--- config.mk ---
export PLATFORM = ihp-sg13g2
export DESIGN_NAME = sysref_gen
export DESIGN_NICKNAME = d
export VERILOG_FILES = /design/src/rtl/sysref_gen.sv
export SDC_FILE = /design/constraint.sdc
export NUM_CORES = 1
export LEC_CHECK = 0
export ABC_CLOCK_PERIOD_IN_PS = 3270
export BUFFER_PORTS_ARGS = -buffer_cell sg13g2_buf_2
export CAP_MARGIN = 30
export CORE_ASPECT_RATIO = 1.75
export CORE_UTILIZATION = 55
export CTS_BUF_LIST = sg13g2_buf_8
export DETAILED_ROUTE_END_ITERATION = 10
export HOLD_SLACK_MARGIN = 0.12
export PLACE_DENSITY_LB_ADDON = 0.3
export REMOVE_ABC_BUFFERS = 1
export SLEW_MARGIN = 25
export SYNTH_ARGS = -nofsm -noshare
export SYNTH_HDL_FRONTEND = slang
export SYNTH_SLANG_ARGS = --single-unit
--- constraint.sdc ---
create_clock -name pl_clk -period 3.27 [get_ports pl_clk]
set_input_delay 0.4905 -clock pl_clk [delete_from_list [all_inputs] [get_ports pl_clk]]
set_output_delay 0.4905 -clock pl_clk [all_outputs]
set_load 0.02 [all_outputs]
--- src/rtl/sysref_gen.sv ---
// sysref_gen: programmable periodic / counted-burst SYSREF pulse generator with optional alignment
//   pl_clk      : PL fabric clock, all logic on rising edge
//   pl_resetn   : asynchronous active-low reset
//   cfg_period  : period P in pl_clk cycles (P >= 2)
//   cfg_high    : high time H in cycles (1 <= H <= P-1)
//   cfg_pulses  : pulse count N, 0 = continuous
//   cfg_align   : wait for a sysref_in rising edge before the first pulse
//   start/stop  : single-cycle requests (stop wins when both are set)
//   sysref_in   : captured board SYSREF, synchronous to pl_clk
//   sysref_out  : registered, glitch-free generated SYSREF
//   busy        : high in WAIT_ALIGN or RUN
//   done        : one-cycle pulse after returning to IDLE
//   cfg_err     : one-cycle pulse on start with an illegal config
//   pulse_cnt   : pulses emitted since the last accepted start, saturating
module sysref_gen #(
   parameter int CNT_W  = 16,
   parameter int PCNT_W = 8
) (
   input  logic              pl_clk,
   input  logic              pl_resetn,
   input  logic [CNT_W-1:0]  cfg_period,
   input  logic [CNT_W-1:0]  cfg_high,
   input  logic [PCNT_W-1:0] cfg_pulses,
   input  logic              cfg_align,
   input  logic              start,
   input  logic              stop,
   input  logic              sysref_in,
   output logic              sysref_out,
   output logic              busy,
   output logic              done,
   output logic              cfg_err,
   output logic [PCNT_W-1:0] pulse_cnt
);
   typedef enum logic [1:0] {IDLE, WAIT_ALIGN, RUN} state_t;
   state_t state, state_nx;
   logic [CNT_W-1:0] cnt, cnt_nx, p_q, h_q;
   logic [PCNT_W-1:0] n_q, pcnt_nx;
   logic sysref_in_d, pend, pend_nx, out_nx, err_nx, load;
   logic legal, rise, high, fall, last;
   assign legal = cfg_period > CNT_W'(1) && cfg_high != '0 && cfg_high < cfg_period;
   assign rise  = sysref_in & ~sysref_in_d;
   assign high  = cnt < h_q;
   assign fall  = cnt == h_q - 1'b1;
   assign last  = cnt == p_q - 1'b1;
   always_ff @(posedge pl_clk or negedge pl_resetn)
      if (!pl_resetn) begin
         state       <= IDLE;
         cnt         <= '0;
         pend        <= 1'b0;
         sysref_in_d <= 1'b0;
         sysref_out  <= 1'b0;
         busy        <= 1'b0;
         done        <= 1'b0;
         cfg_err     <= 1'b0;
         pulse_cnt   <= '0;
         p_q         <= '0;
         h_q         <= '0;
         n_q         <= '0;
      end else begin
         state       <= state_nx;
         cnt         <= cnt_nx;
         pend        <= pend_nx;
         sysref_in_d <= sysref_in;
         sysref_out  <= out_nx;
         busy        <= state_nx != IDLE;
         done        <= state != IDLE && state_nx == IDLE;
         cfg_err     <= err_nx;
         pulse_cnt   <= pcnt_nx;
         if (load) begin
            p_q <= cfg_period;
            h_q <= cfg_high;
            n_q <= cfg_pulses;
         end
      end
   // sysref_out is registered from the next-cycle counter so it is high exactly while cnt < H
   always_comb begin
      state_nx = state;
      cnt_nx   = cnt;
      pend_nx  = pend;
      pcnt_nx  = pulse_cnt;
      out_nx   = 1'b0;
      err_nx   = 1'b0;
      load     = 1'b0;
      case (state)
         IDLE:
            if (start && !stop) begin
               if (legal) begin
                  load     = 1'b1;
                  pcnt_nx  = '0;
                  pend_nx  = 1'b0;
                  cnt_nx   = '0;
                  state_nx = cfg_align ? WAIT_ALIGN : RUN;
                  out_nx   = !cfg_align;
               end else
                  err_nx = 1'b1;
            end
         WAIT_ALIGN:
            if (stop)
               state_nx = IDLE;
            else if (rise) begin
               state_nx = RUN;
               cnt_nx   = '0;
               out_nx   = 1'b1;
            end
         RUN: begin
            if (fall && pulse_cnt != '1)
               pcnt_nx = pulse_cnt + 1'b1;
            cnt_nx  = last ? '0 : cnt + 1'b1;
            // a stop seen while high is held until the pulse's falling edge
            pend_nx = pend | stop;
            if ((fall && (stop || pend)) || (stop && !high) || (last && |n_q && pulse_cnt == n_q))
               state_nx = IDLE;
            else
               out_nx = cnt_nx < h_q;
         end
         default: state_nx = IDLE;
      endcase
   end
endmodule

Word level (Yosys, flattened, before mapping)
Cells that the tools add are included.
- add/sub/neg operators: 4
- $lt $le $gt $ge: 4
- equal/unequal tests: 11
- muxes and demuxes: 32
- bitwise logic cells: 3
- reduce and logical (&&, ||, !) cells: 26
- operator list (cell ; number):
    two-way mux 16 bit ; 5
    less-than comparator 16 bit ; 3
    case mux 16 bit (3 select lines) ; 1
    equality test 16 bit ; 2
    subtractor 16 x 1 -> 16 bit, second input constant ; 2
    two-way mux 8 bit ; 3
    adder 16 x 1 -> 16 bit, second input constant ; 1
    greater-than comparator 16 x 1 -> 1 bit, second input constant ; 1
    case mux 8 bit (2 select lines) ; 1
    nonzero test 16 bit ; 1
    two-way mux 1 bit ; 13
    two-way mux 2 bit ; 6
    != test 2 bit, second input constant ; 5
    logical AND 1 bit ; 9
    adder 8 x 1 -> 8 bit, second input constant ; 1
    equality test 8 bit ; 1
    != test 8 bit, second input constant ; 1
    OR reduction 8 bit ; 1
    case mux 2 bit (3 select lines) ; 1
    nonzero test 2 bit ; 3
    AND reduction 5 bit ; 1
    zero test 2 bit ; 2
    AND reduction 4 bit ; 1
    zero test 1 bit ; 3
    10 further kinds ; 12
- register bits after elaboration: 72
- input port bits: 46
- output and inout port bits: 12
- word-level logic and storage cells: 92

Depth between registers and ports, before layout
Gate-level depths: netlist (run 1).
- word-level depth: 9
- depth in mapped cells: 15
- gate-level depth less buffers: 11

Worst setup path after synthesis (run 1)
OpenSTA, ideal clock, no wires.
- path type: reg2reg
- start: reg p_q[1]
- end: reg sysref_out
- setup time: 125 ps
- arrival: 1810 ps
- data required time: 3145 ps
- slack: 1335 ps
- stages on the path, launching flop included: 15
- path buffers: 3
- clock period less this slack: 1935 ps
- cell sequence: dfrbpq_1 buf_8 nor4_2 and3_1 buf_8 mux2_2 nor4_1 o21ai_1 and3_1 buf_8 nor3_1 and3_1 o21ai_1 o21ai_1 o21ai_1
- longest elaborated chain between the ends: 7
- elaborated cells on any way between the ends: 9
- classes of those cells: add/sub (1); order compare (1); eq/ne (1); mux (3); reduce/logical (3)
- RTL lines (element ; RTL line ; source):
    start: declaration ; 36 ; logic [CNT_W-1:0] cnt, cnt_nx, p_q, h_q;
    start signal: assignment ; 70 ; p_q <= cfg_period;
    subtractor 16 x 1 -> 16 bit (*) ; 44 ; assign last = cnt == p_q - 1'b1;
    equality test 16 bit (*) ; 44 ;
    parallel branches: the longest is 3 deep, another holds less-than comparator 16 bit ; -- ;
    two-way mux 1 bit (*) ; 111 ; if ((fall && (stop || pend)) || (stop && !high) || (last && |n_q && pulse_cnt == n_q))
    case mux 1 bit (3 select lines) (*) ; 84 ; case (state)
    via out_nx ; 38 ; logic sysref_in_d, pend, pend_nx, out_nx, err_nx, load;
    end signal: assignment ; 64 ; sysref_out <= out_nx;
    end: declaration ; 28 ; output logic sysref_out,
Mark *: on every way through the listed nets, which the timed path passes.
A chain may end at the register's enable or synchronous reset.

Worst setup path after layout (run 1)
- start: reg p_q[1]
- end: reg cnt[2]
- longest elaborated chain between the ends: 4
- RTL lines (element ; RTL line ; source):
    subtractor 16 x 1 -> 16 bit ; 44 ;
    equality test 16 bit ; 44 ;
    two-way mux 16 bit ; 108 ; cnt_nx = last ? '0 : cnt + 1'b1;
    case mux 16 bit (3 select lines) ; 84 ;
    end signal: assignment ; 61 ; cnt <= cnt_nx;
    end: declaration ; 36 ;
No other way between the ends.

==> reports/qor.csv, run 1 <==
metric,value,unit
status,"finished, violations left",
violations,fanout limit,
p_comb_share,41.9,%
clkLatencyLatePin,230,ps
taps,0,
fanout_violations,1,
crit_required,3370,ps
p_per_area,394,mW/mm²
worst-path-max-fanout,8,
critPathCaptureType,flip-flop,
area_delta_synth_final,4.70,%
final_nets,910,
fill_cells,1087,
cp.arrival,2640,ps
utilization,59.4,%
grt_usage,10.4,%
avgViaCountPerCell,7.04,
holdBufCountCts,0,
die_h,221,µm
cts_resized,0,
drtIter0Drc,460,
crit_buf_inv,2,
metal4_length,2230,µm
skew,5.78,ps
p_int,0.00288,W
die_x,142,µm
first_global_vias,5657,
seqPwrFrac,44.0,%
hold_viol,0,
yosysSeqAreaShare,32.3,%
yosysTopAreaCell,dfrbpq_1,
slowest_delay,370,ps
yosys.cell_count.top_type,o21ai_1,
h-tree-depth,4,
setup_tns,0,ps
cts_buffers,17,
synth_top_cells_by_count,"o21ai_1 (92), dfrbpq_1 (72), nand2_1 (69)",
row_count,48,
synth_cells,801,
core,0.0192,mm²
hpwl,19300,µm
crit_slowest_cell,nor4_2,
finalCritPeriodShare,77.9,%
switchingPower,0.00162,W
ys_ff_latch,72,
ys_warn_count,1,
cts_setup_buffers,0,
syn-mean-instance-area,13.6,µm²
port_buffers,57,
synthFlopType,dfrbpq_1,
clock-sinks,72,
fmax,393,MHz
syn-cell-area,0.0109,mm²
diodes,0,
place_congestion,0.561,
cts_buffer_depth,2,
slew_violations,0,
synth_cell_types,37,
swShare,36.0,%
drc,0,
whs,289,ps
ir_worst_vdd,0.00468,V
clk_transition_reported_paths,30,ps
antenna_found_initial,0,
clk_root_buffer_cell,buf_8,
setup_viol,0,
grt_max_degree,17,
start_util,56.8,%
critPathMostFrequentCell,and3_1,
crit_chain,nor4_2 -> and3_1 -> mux2_2 -> nor4_1 -> o21ai_1 -> and3_1 -> nor2_1 -> buf_2 -> buf_1 -> a21oi_1 -> a22oi_1,
layout-drive-gt1-share,11.0,%
grt_setup_unrepaired,no,
boundaryPins,58,
firstDrtPassIters,5,
hold_path_class,reg -> reg,
cts_tree,built,
route.metal3.wl,8660,µm
grt_pass1_wl,37200,µm
ant_nets,0,
maxCapViolCount,0,
drt-total-wl,23600,µm
critical_path.top_delay_family,simple AND/OR/NAND/NOR gates,
worst-setup-path-type,reg -> reg,
fp.dieArea,0.0313,mm²
num_vias,6128,
clkPwrFrac,14.2,%
power_leakage,535,nW
relSlewSlack,80.9,%
wl_per_cell,27.1,µm
period_needed,2550,ps
power,0.00451,W
grt_overflow_total,0,
synth_area_leaders,"dfrbpq_1 (32%), o21ai_1 (7.6%), mux2_1 (5.5%)",
synth_top_area_share,32.3,%
worst_slew_pin_slew,479,ps
cp-start-kind,flip-flop,
metal2_length,12700,µm
sequential cells by signal (all words and copies together), names as in the netlist:
signal / flops
busy: 1
pend: 1
cfg_err: 1
state: 2
sysref_out: 1
pulse_cnt: 8
p_q: 16
sysref_in_d: 1
h_q: 16
cnt: 16
done: 1
n_q: 8
worst paths after layout:
kind	start	end	slack, ps	depth (start not counted)
min in group asynchronous	pl_resetn	h_q[5]$_DFFE_PN0P_	510	1
max in group asynchronous	pl_resetn	n_q[0]$_DFFE_PN0P_	1940	5
worst min-delay path	pend$_DFFE_PN0P_	pend$_DFFE_PN0P_	290	2
worst min register to register	pend$_DFFE_PN0P_	pend$_DFFE_PN0P_	290	2
worst max register to register	p_q[1]$_DFFE_PN0P_	cnt[2]$_DFFE_PN0P_	720	11
worst max-delay path	p_q[1]$_DFFE_PN0P_	cnt[2]$_DFFE_PN0P_	720	11
kinds of logic (layout without fill, tap and decap cells):
family | count (synthesis) | in the layout | synth area share, %
AOI/OAI and AO/OA | 193 | 193 | 17.8
muxes | 36 | 36 | 6.03
DFF | 72 | 72 | 32.3
buffers and inverters | 116 | 185 | 10.3
and+or+nand+nor | 350 | 350 | 29.1
xor gates and xnor gates | 34 | 34 | 4.52
power groups by stage:
stage               clock network [W]  registers, W  logic [W]
floorplan                           0       0.00201    0.00127
global placement                    0       0.00197    0.00179
detailed placement                  0       0.00199    0.00186
CTS                          0.000651       0.00198    0.00187
global route                 0.000686       0.00203    0.00209
finish                       0.000639       0.00198    0.00189
cell type report:
class	instances	area (µm²)	area share [%]
multi-input combinational	613	6270	54.8
sequential	72	3530	30.8
timing repair buffer	115	943	8.25
clock buffer	17	401	3.51
inverter	45	254	2.22
clock inverter	8	43.5	0.381
per-stage QoR:
stage | std cells | worst slack [ps] | area [µm²]
after floorplan | 730 | -697 | 10100
after global placement | 845 | 854 | 11000
after detailed placement | 845 | 796 | 11000
after CTS | 870 | 770 | 11400
after global routing | 870 | 546 | 11400
final | 870 | 723 | 11400
cell usage in the layout (no fill, tap or decap), types with 12 or more instances in the layout:
cell	synthesis	routed
dfrbpq_1	72	72
a21oi_1	48	48
a221oi_1	18	18
nor3_1	33	33
nand2_1	69	69
xnor2_1	26	26
buf_2	10	60
nand2b_1	21	21
mux2_1	33	33
nand4_1	15	15
and2_1	12	12
buf_8	16	17
a22oi_1	22	22
nor4_1	28	28
nor2_1	63	63
buf_1	34	55
inv_1	40	48
o21ai_1	92	92
nand3_1	30	30
nor2b_1	33	33
worst min-delay path: stages (launching register included):
cell	delay (ps)
dfrbpq_1	180
a21oi_1	50
nor2_1	30
per-layer routing:
metal	part of all wire, %	vias to the layer above	track usage [%]
Metal1	-	2995	-
Metal2	54	2802	29.7
Metal3	37	329	12.9
Metal4	9.5	2	1.14
Metal5	0.017	-	0
(Power assumes the default switching activity.)
==> run 2: changes to the inputs <==
Settings changed: ABC_AREA set to 1, ABC_CLOCK_PERIOD_IN_PS 3270 to 2500.
Clock period 3.27 ns to 2.5 ns, I/O delays scaled along.
==> reports/qor.csv, run 2 <==
metric,value,unit,change
status,"finished, violations left",,
violations,fanout limit,,
slowest_delay,190,ps,-180 ps
synth_cell_types,32,,-14%
synth_top_area_share,39.1,%,+6.8 points
clk_root_buffer_cell,buf_8,,
grt_pass1_wl,31200,µm,-16%
crit_start,p_q[2]$_DFFE_PN0P_,,
r2r-start,p_q[2]$_DFFE_PN0P_,,
maxCapViolCount,0,,unchanged
yosysTopAreaCell,dfrbpq_1,,
mostFrequentLayoutCell,nand2_1,,
metal2_length,11700,µm,-7.7%
p_per_area,524,mW/mm²,+33%
synthFlopType,dfrbpq_1,,
clkLatencyLatePin,240,ps,about the same
clock-sinks,72,,unchanged
grt_setup_unrepaired,yes,,
worst-setup-path-type,reg -> reg,,
crit_buf_inv,4,,+2
min_from,sysref_in,,
cp-start-kind,flip-flop,,
ant_nets,0,,unchanged
worst-path-max-fanout,7,,-1
worst_slew_pin_slew,350,ps,-128 ps
grt_max_degree,17,,unchanged
synth_cells,712,,-11%
critPathCaptureType,flip-flop,,
num_vias,5183,,-15%
die_x,132,µm,-6.9%
whs,234,ps,-55.2 ps
hold_path_class,in -> reg,,
fanout_violations,1,,unchanged
synth_top_cells_by_count,"nand2_1 (139), inv_1 (111), o21ai_1 (77)",,
critical_path.top_delay_family,simple AND/OR/NAND/NOR gates,,
largestRegisters,"cnt: 16 flops, h_q: 16 flops, p_q: 16 flops",,
fmax,410,MHz,+4.4%
finalCritPeriodShare,97.6,%,+20 points
area_delta_synth_final,14.2,%,
hold_viol,0,,unchanged
core,0.0160,mm²,-17%
ys_ff_latch,72,,unchanged
die_h,204,µm,-7.7%
syn-mean-instance-area,12.7,µm²,-7.1%
avgViaCountPerCell,6.26,,-11%
cp.arrival,2560,ps,-80 ps
port_buffers,57,,unchanged
h-tree-depth,4,,unchanged
drtIter0Drc,398,,-13%
min_path_cells,1,,-1
layout-drive-gt1-share,14.7,%,+3.7 points
cp.depth,19,,+8
final_nets,868,,-4.6%
hpwl,16300,µm,-15%
clk_transition_reported_paths,30,ps,about the same
skew,10.6,ps,+4.80 ps
crit_required,2610,ps,-760 ps
grt_usage,10.4,%,about the same
synth_area_leaders,"dfrbpq_1 (39%), nand2_1 (11%), o21ai_1 (7.7%)",,
ff2ff_path_depth,19,,+8
ir_worst_vdd,0.0100,V,+110%
start_util,56.2,%,-0.52 points
drt-total-wl,19800,µm,-16%
yosys.cell_count.top_type,nand2_1,,
power_leakage,407,nW,-24%
row_count,44,,-8.3%
slew_violations,0,,unchanged
firstDrtPassIters,4,,-1
power,0.00540,W,+20%
antenna_found_initial,0,,unchanged
setup_tns,0,ps,unchanged
final_cell_mix,"nand2_1 (135), inv_1 (118), o21ai_1 (77)",,
taps,0,,unchanged
crit_chain,inv_1 -> nand4_1 -> nor3_2 -> nand4_1 -> nor3_2 -> nand3_1 -> nand2_1 -> xnor2_1 -> nor2b_2 -> nand2_2 -> buf_2 -> nand2_1 -> inv_1 -> a22oi_1 -> inv_1 -> nor4_2 -> nand2_2 -> nand2_2 -> nand2_2,,
grt_overflow_total,0,,unchanged
cts_buffer_depth,2,,unchanged
yosysSeqAreaShare,39.1,%,+6.8 points
syn-cell-area,0.00902,mm²,-17%
critPathMostFrequentCell,nand2_2,,
boundaryPins,58,,unchanged
wl_per_cell,23.9,µm,-12%
ys_warn_count,1,,unchanged
crit_slowest_cell,nand4_1,,
route.metal3.wl,6500,µm,-25%
metal4_length,1550,µm,-30%
period_needed,2440,ps,-107 ps
fp.dieArea,0.0270,mm²,-14%
place_congestion,0.526,,-6.2%
cts_tree,built,,
first_global_vias,4749,,-16%
cts_buffers,17,,unchanged
drc,0,,unchanged
relSlewSlack,86.0,%,+5.1 points
setup_viol,0,,unchanged
diodes,0,,unchanged
-- run 2: cells by family (layout without fill, tap and decap cells) --
| logic type | after synthesis | after routing | synth area share (%) |
|---|---|---|---|
| AO/OA/AOI/OAI | 134 | 134 | 14.1 |
| XOR/XNOR | 36 | 36 | 5.79 |
| AND/OR/NAND/NOR | 329 | 329 | 30.7 |
| buffers and inverters | 134 | 250 | 8.99 |
| flip-flops | 72 | 72 | 39.1 |
| multiplexers | 7 | 7 | 1.41 |
-- run 2: through the flow --
step / utilization, % / worst slack (ps) / cells / area (µm²)
after floorplan: - / -781 / 689 / 8820
after global placement: 60.7 / 161 / 792 / 9740
after detailed placement: 60.7 / -3.89 / 792 / 9740
after CTS: 63.5 / 42.2 / 818 / 10200
after global routing: 64.2 / -160 / 828 / 10300
final: 64.2 / 59.2 / 828 / 10300
-- run 2: per-layer routing --
metal	part of all wire [%]	track usage, %	vias up
Metal5	0	0	-
Metal4	7.9	0.798	0
Metal3	33	11.9	247
Metal2	59	31.6	2317
Metal1	-	-	2619
-- run 2: cell type report --
cell class                      instances  area, µm²
Clock buffer                           17        401
Clock inverter                          8       43.5
Fill cell                             880       5740
Inverter                              111        606
Multi-Input combinational cell        506       4710
Sequential cell                        72       3530
Timing Repair Buffer                  114       1010
-- run 2: path summary, 6_finish.rpt --
kind                            slack (ps)                       end
max in group asynchronous             1460        p_q[4]$_DFFE_PN0P_
min in group asynchronous              370  pulse_cnt[5]$_DFFE_PN0P_
worst max register to register          60      sysref_out$_DFF_PN0_
worst min-delay path                   230     sysref_in_d$_DFF_PN0_
worst max-delay path                    60      sysref_out$_DFF_PN0_
worst min register to register         300          pend$_DFFE_PN0P_
-- run 2: where the power goes --
part / internal (W) / switching (W)
registers: 0.00223 / 0.000342
logic: 0.000815 / 0.00118
clock network: 0.000504 / 0.000328
total: 0.00354 / 0.00185
-- run 2: repair_timing --
item,in CTS,in global routing
endpoints found under the setup margin,1,10
hold buffers,0,0
setup buffers,1,10
resized for setup,0,12
pin swaps,0,12
hold endpoints to repair,0,0
==> run 3: changes to the inputs <==
Settings changed: ABC_CLOCK_PERIOD_IN_PS 2500 to 2100, GPL_ROUTABILITY_DRIVEN set to 0.
Clock period 2.5 ns to 2.1 ns, I/O delays scaled along.
==> reports/qor.csv, run 3 (synthesis results as in run 2) <==
metric,value,unit,change
cts_buffer_depth,2,,unchanged
cts_buffers,17,,unchanged
port_buffers,57,,unchanged
crit_start,p_q[0]$_DFFE_PN0P_,,
power,0.00683,W,+27%
slowest_delay,190,ps,about the same
worst-path-max-fanout,8,,+1
boundaryPins,58,,unchanged
period_needed,2450,ps,+9.34 ps
p_per_area,614,mW/mm²,+17%
grt_overflow_total,0,,unchanged
crit_slowest_cell,dfrbpq_2,,
clk_transition_reported_paths,30,ps,about the same
ir_worst_vdd,0.00935,V,-6.8%
dpl_cell_area,0.0104,mm²,+6.7%
crit_required,2210,ps,-400 ps
instances_no_fill,914,,+10%
setup_tns,-758,ps,-758 ps
final_cell_mix,"nand2_1 (132), buf_1 (117), inv_1 (116)",,
fmax,408,MHz,-0.38%
metal2_length,11800,µm,+0.49%
first_global_vias,5083,,+7.0%
fanout_violations,1,,unchanged
status,"finished, violations left",,
ant_nets,0,,unchanged
setup_ws,-350,ps,-409 ps
setup_viol,4,,+4
metal4_length,2500,µm,+61%
grt_usage,10.8,%,+0.44 points
route.metal3.wl,6690,µm,+2.9%
largestRegisters,"cnt: 16 flops, h_q: 16 flops, p_q: 16 flops",,
clk_root_buffer_cell,buf_8,,
final_nets,954,,+9.9%
h-tree-depth,4,,unchanged
slew_violations,0,,unchanged
design_area,0.0111,mm²,+8.0%
antenna_found_initial,0,,unchanged
clkLatencyLatePin,230,ps,about the same
hpwl,17100,µm,+5.0%
worst-setup-path-type,reg -> reg,,
die_h,204,µm,unchanged
critPathCaptureType,flip-flop,,
min_path_cells,1,,unchanged
worst_slew_pin_slew,235,ps,-115 ps
cp-start-kind,flip-flop,,
row_count,44,,unchanged
r2r-start,p_q[0]$_DFFE_PN0P_,,
firstDrtPassIters,8,,+4
mostFrequentLayoutCell,nand2_1,,
layout-drive-gt1-share,16.5,%,+1.8 points
numPlacedInstances,874,,+10%
fp.dieArea,0.0270,mm²,unchanged
start_util,56.2,%,unchanged
hold_path_class,in -> reg,,
taps,0,,unchanged
num_vias,5539,,+6.9%
drc,0,,unchanged
core,0.0160,mm²,unchanged
drtIter0Drc,404,,+1.5%
min_from,sysref_in,,
cts_tree,built,,
finalCritPeriodShare,117,%,+19 points
grt_pass1_wl,32700,µm,+4.8%
area_delta_synth_final,23.3,%,
holdBufCountCts,0,,unchanged
skew,6.75,ps,-3.83 ps
grt_setup_unrepaired,yes,,
maxCapViolCount,0,,unchanged
hold_viol,0,,unchanged
cp.arrival,2560,ps,about the same
avgViaCountPerCell,6.06,,-3.2%
violations,"fanout limit, setup timing",,
diodes,0,,unchanged
wl_per_cell,22.9,µm,-4.0%
die_x,132,µm,unchanged
relSlewSlack,90.6,%,+4.6 points
utilization,69.3,%,+5.1 points
power_leakage,363,nW,-11%
clock-sinks,72,,unchanged
grt_max_degree,17,,unchanged
drt-total-wl,20900,µm,+6.0%
ff2ff_path_depth,29,,+10
==> run 3: area by class of cell <==
cell class	count	area (µm²)
clock buffers	17	401
clock inverters	8	43.5
fillers	838	4920
inverters	111	613
multi-input cells	506	4800
flip-flops and latches	72	3530
repair buffers	200	1730
==> run 3: path summary, 6_finish.rpt <==
path                                                 end  slack (ps)
worst min-delay path               sysref_in_d$_DFF_PN0_         180
worst min register to register          pend$_DFFE_PN0P_         300
max in group asynchronous             p_q[9]$_DFFE_PN0P_        1130
worst max register to register      sysref_out$_DFF_PN0_        -350
worst max-delay path                sysref_out$_DFF_PN0_        -350
min in group asynchronous       pulse_cnt[4]$_DFFE_PN0P_         330
==> run 3: worst max-delay path, delay by kind of cell (launching register included) <==
family | cells | cell delay [ps]
DFF | 1 | 190
buffers and inverters | 2 | 220
xor gates and xnor gates | 1 | 100
and+or+nand+nor | 26 | 1830
==> run 3: metal layers <==
metal   up-vias  track usage [%]  part of all wire [%]
Metal2     2435             32.4                    56
Metal3      311             11.9                    32
Metal1     2793                -                     -
Metal5        -                0                     0
Metal4        0             2.03                    12
==> run 3: stage by stage <==
stage	worst slack, ps	hold slack [ps]
floorplan	-1120	268
global placement	-100	282
detailed placement	-218	290
CTS	-196	161
global route	-599	159
finish	-350	180
==> run 3: where the power goes <==
| group | switching, W | internal [W] |
|---|---|---|
| logic | 0.00161 | 0.00122 |
| clock network | 0.000386 | 0.000599 |
| registers | 0.000366 | 0.00265 |
| total | 0.00236 | 0.00447 |
==> run 3: timing repair <==
action,CTS,global route
setup buffers,5,18
resized for setup,12,29
cloned,0,0
endpoints found under the setup margin,12,28
pin swaps,5,27
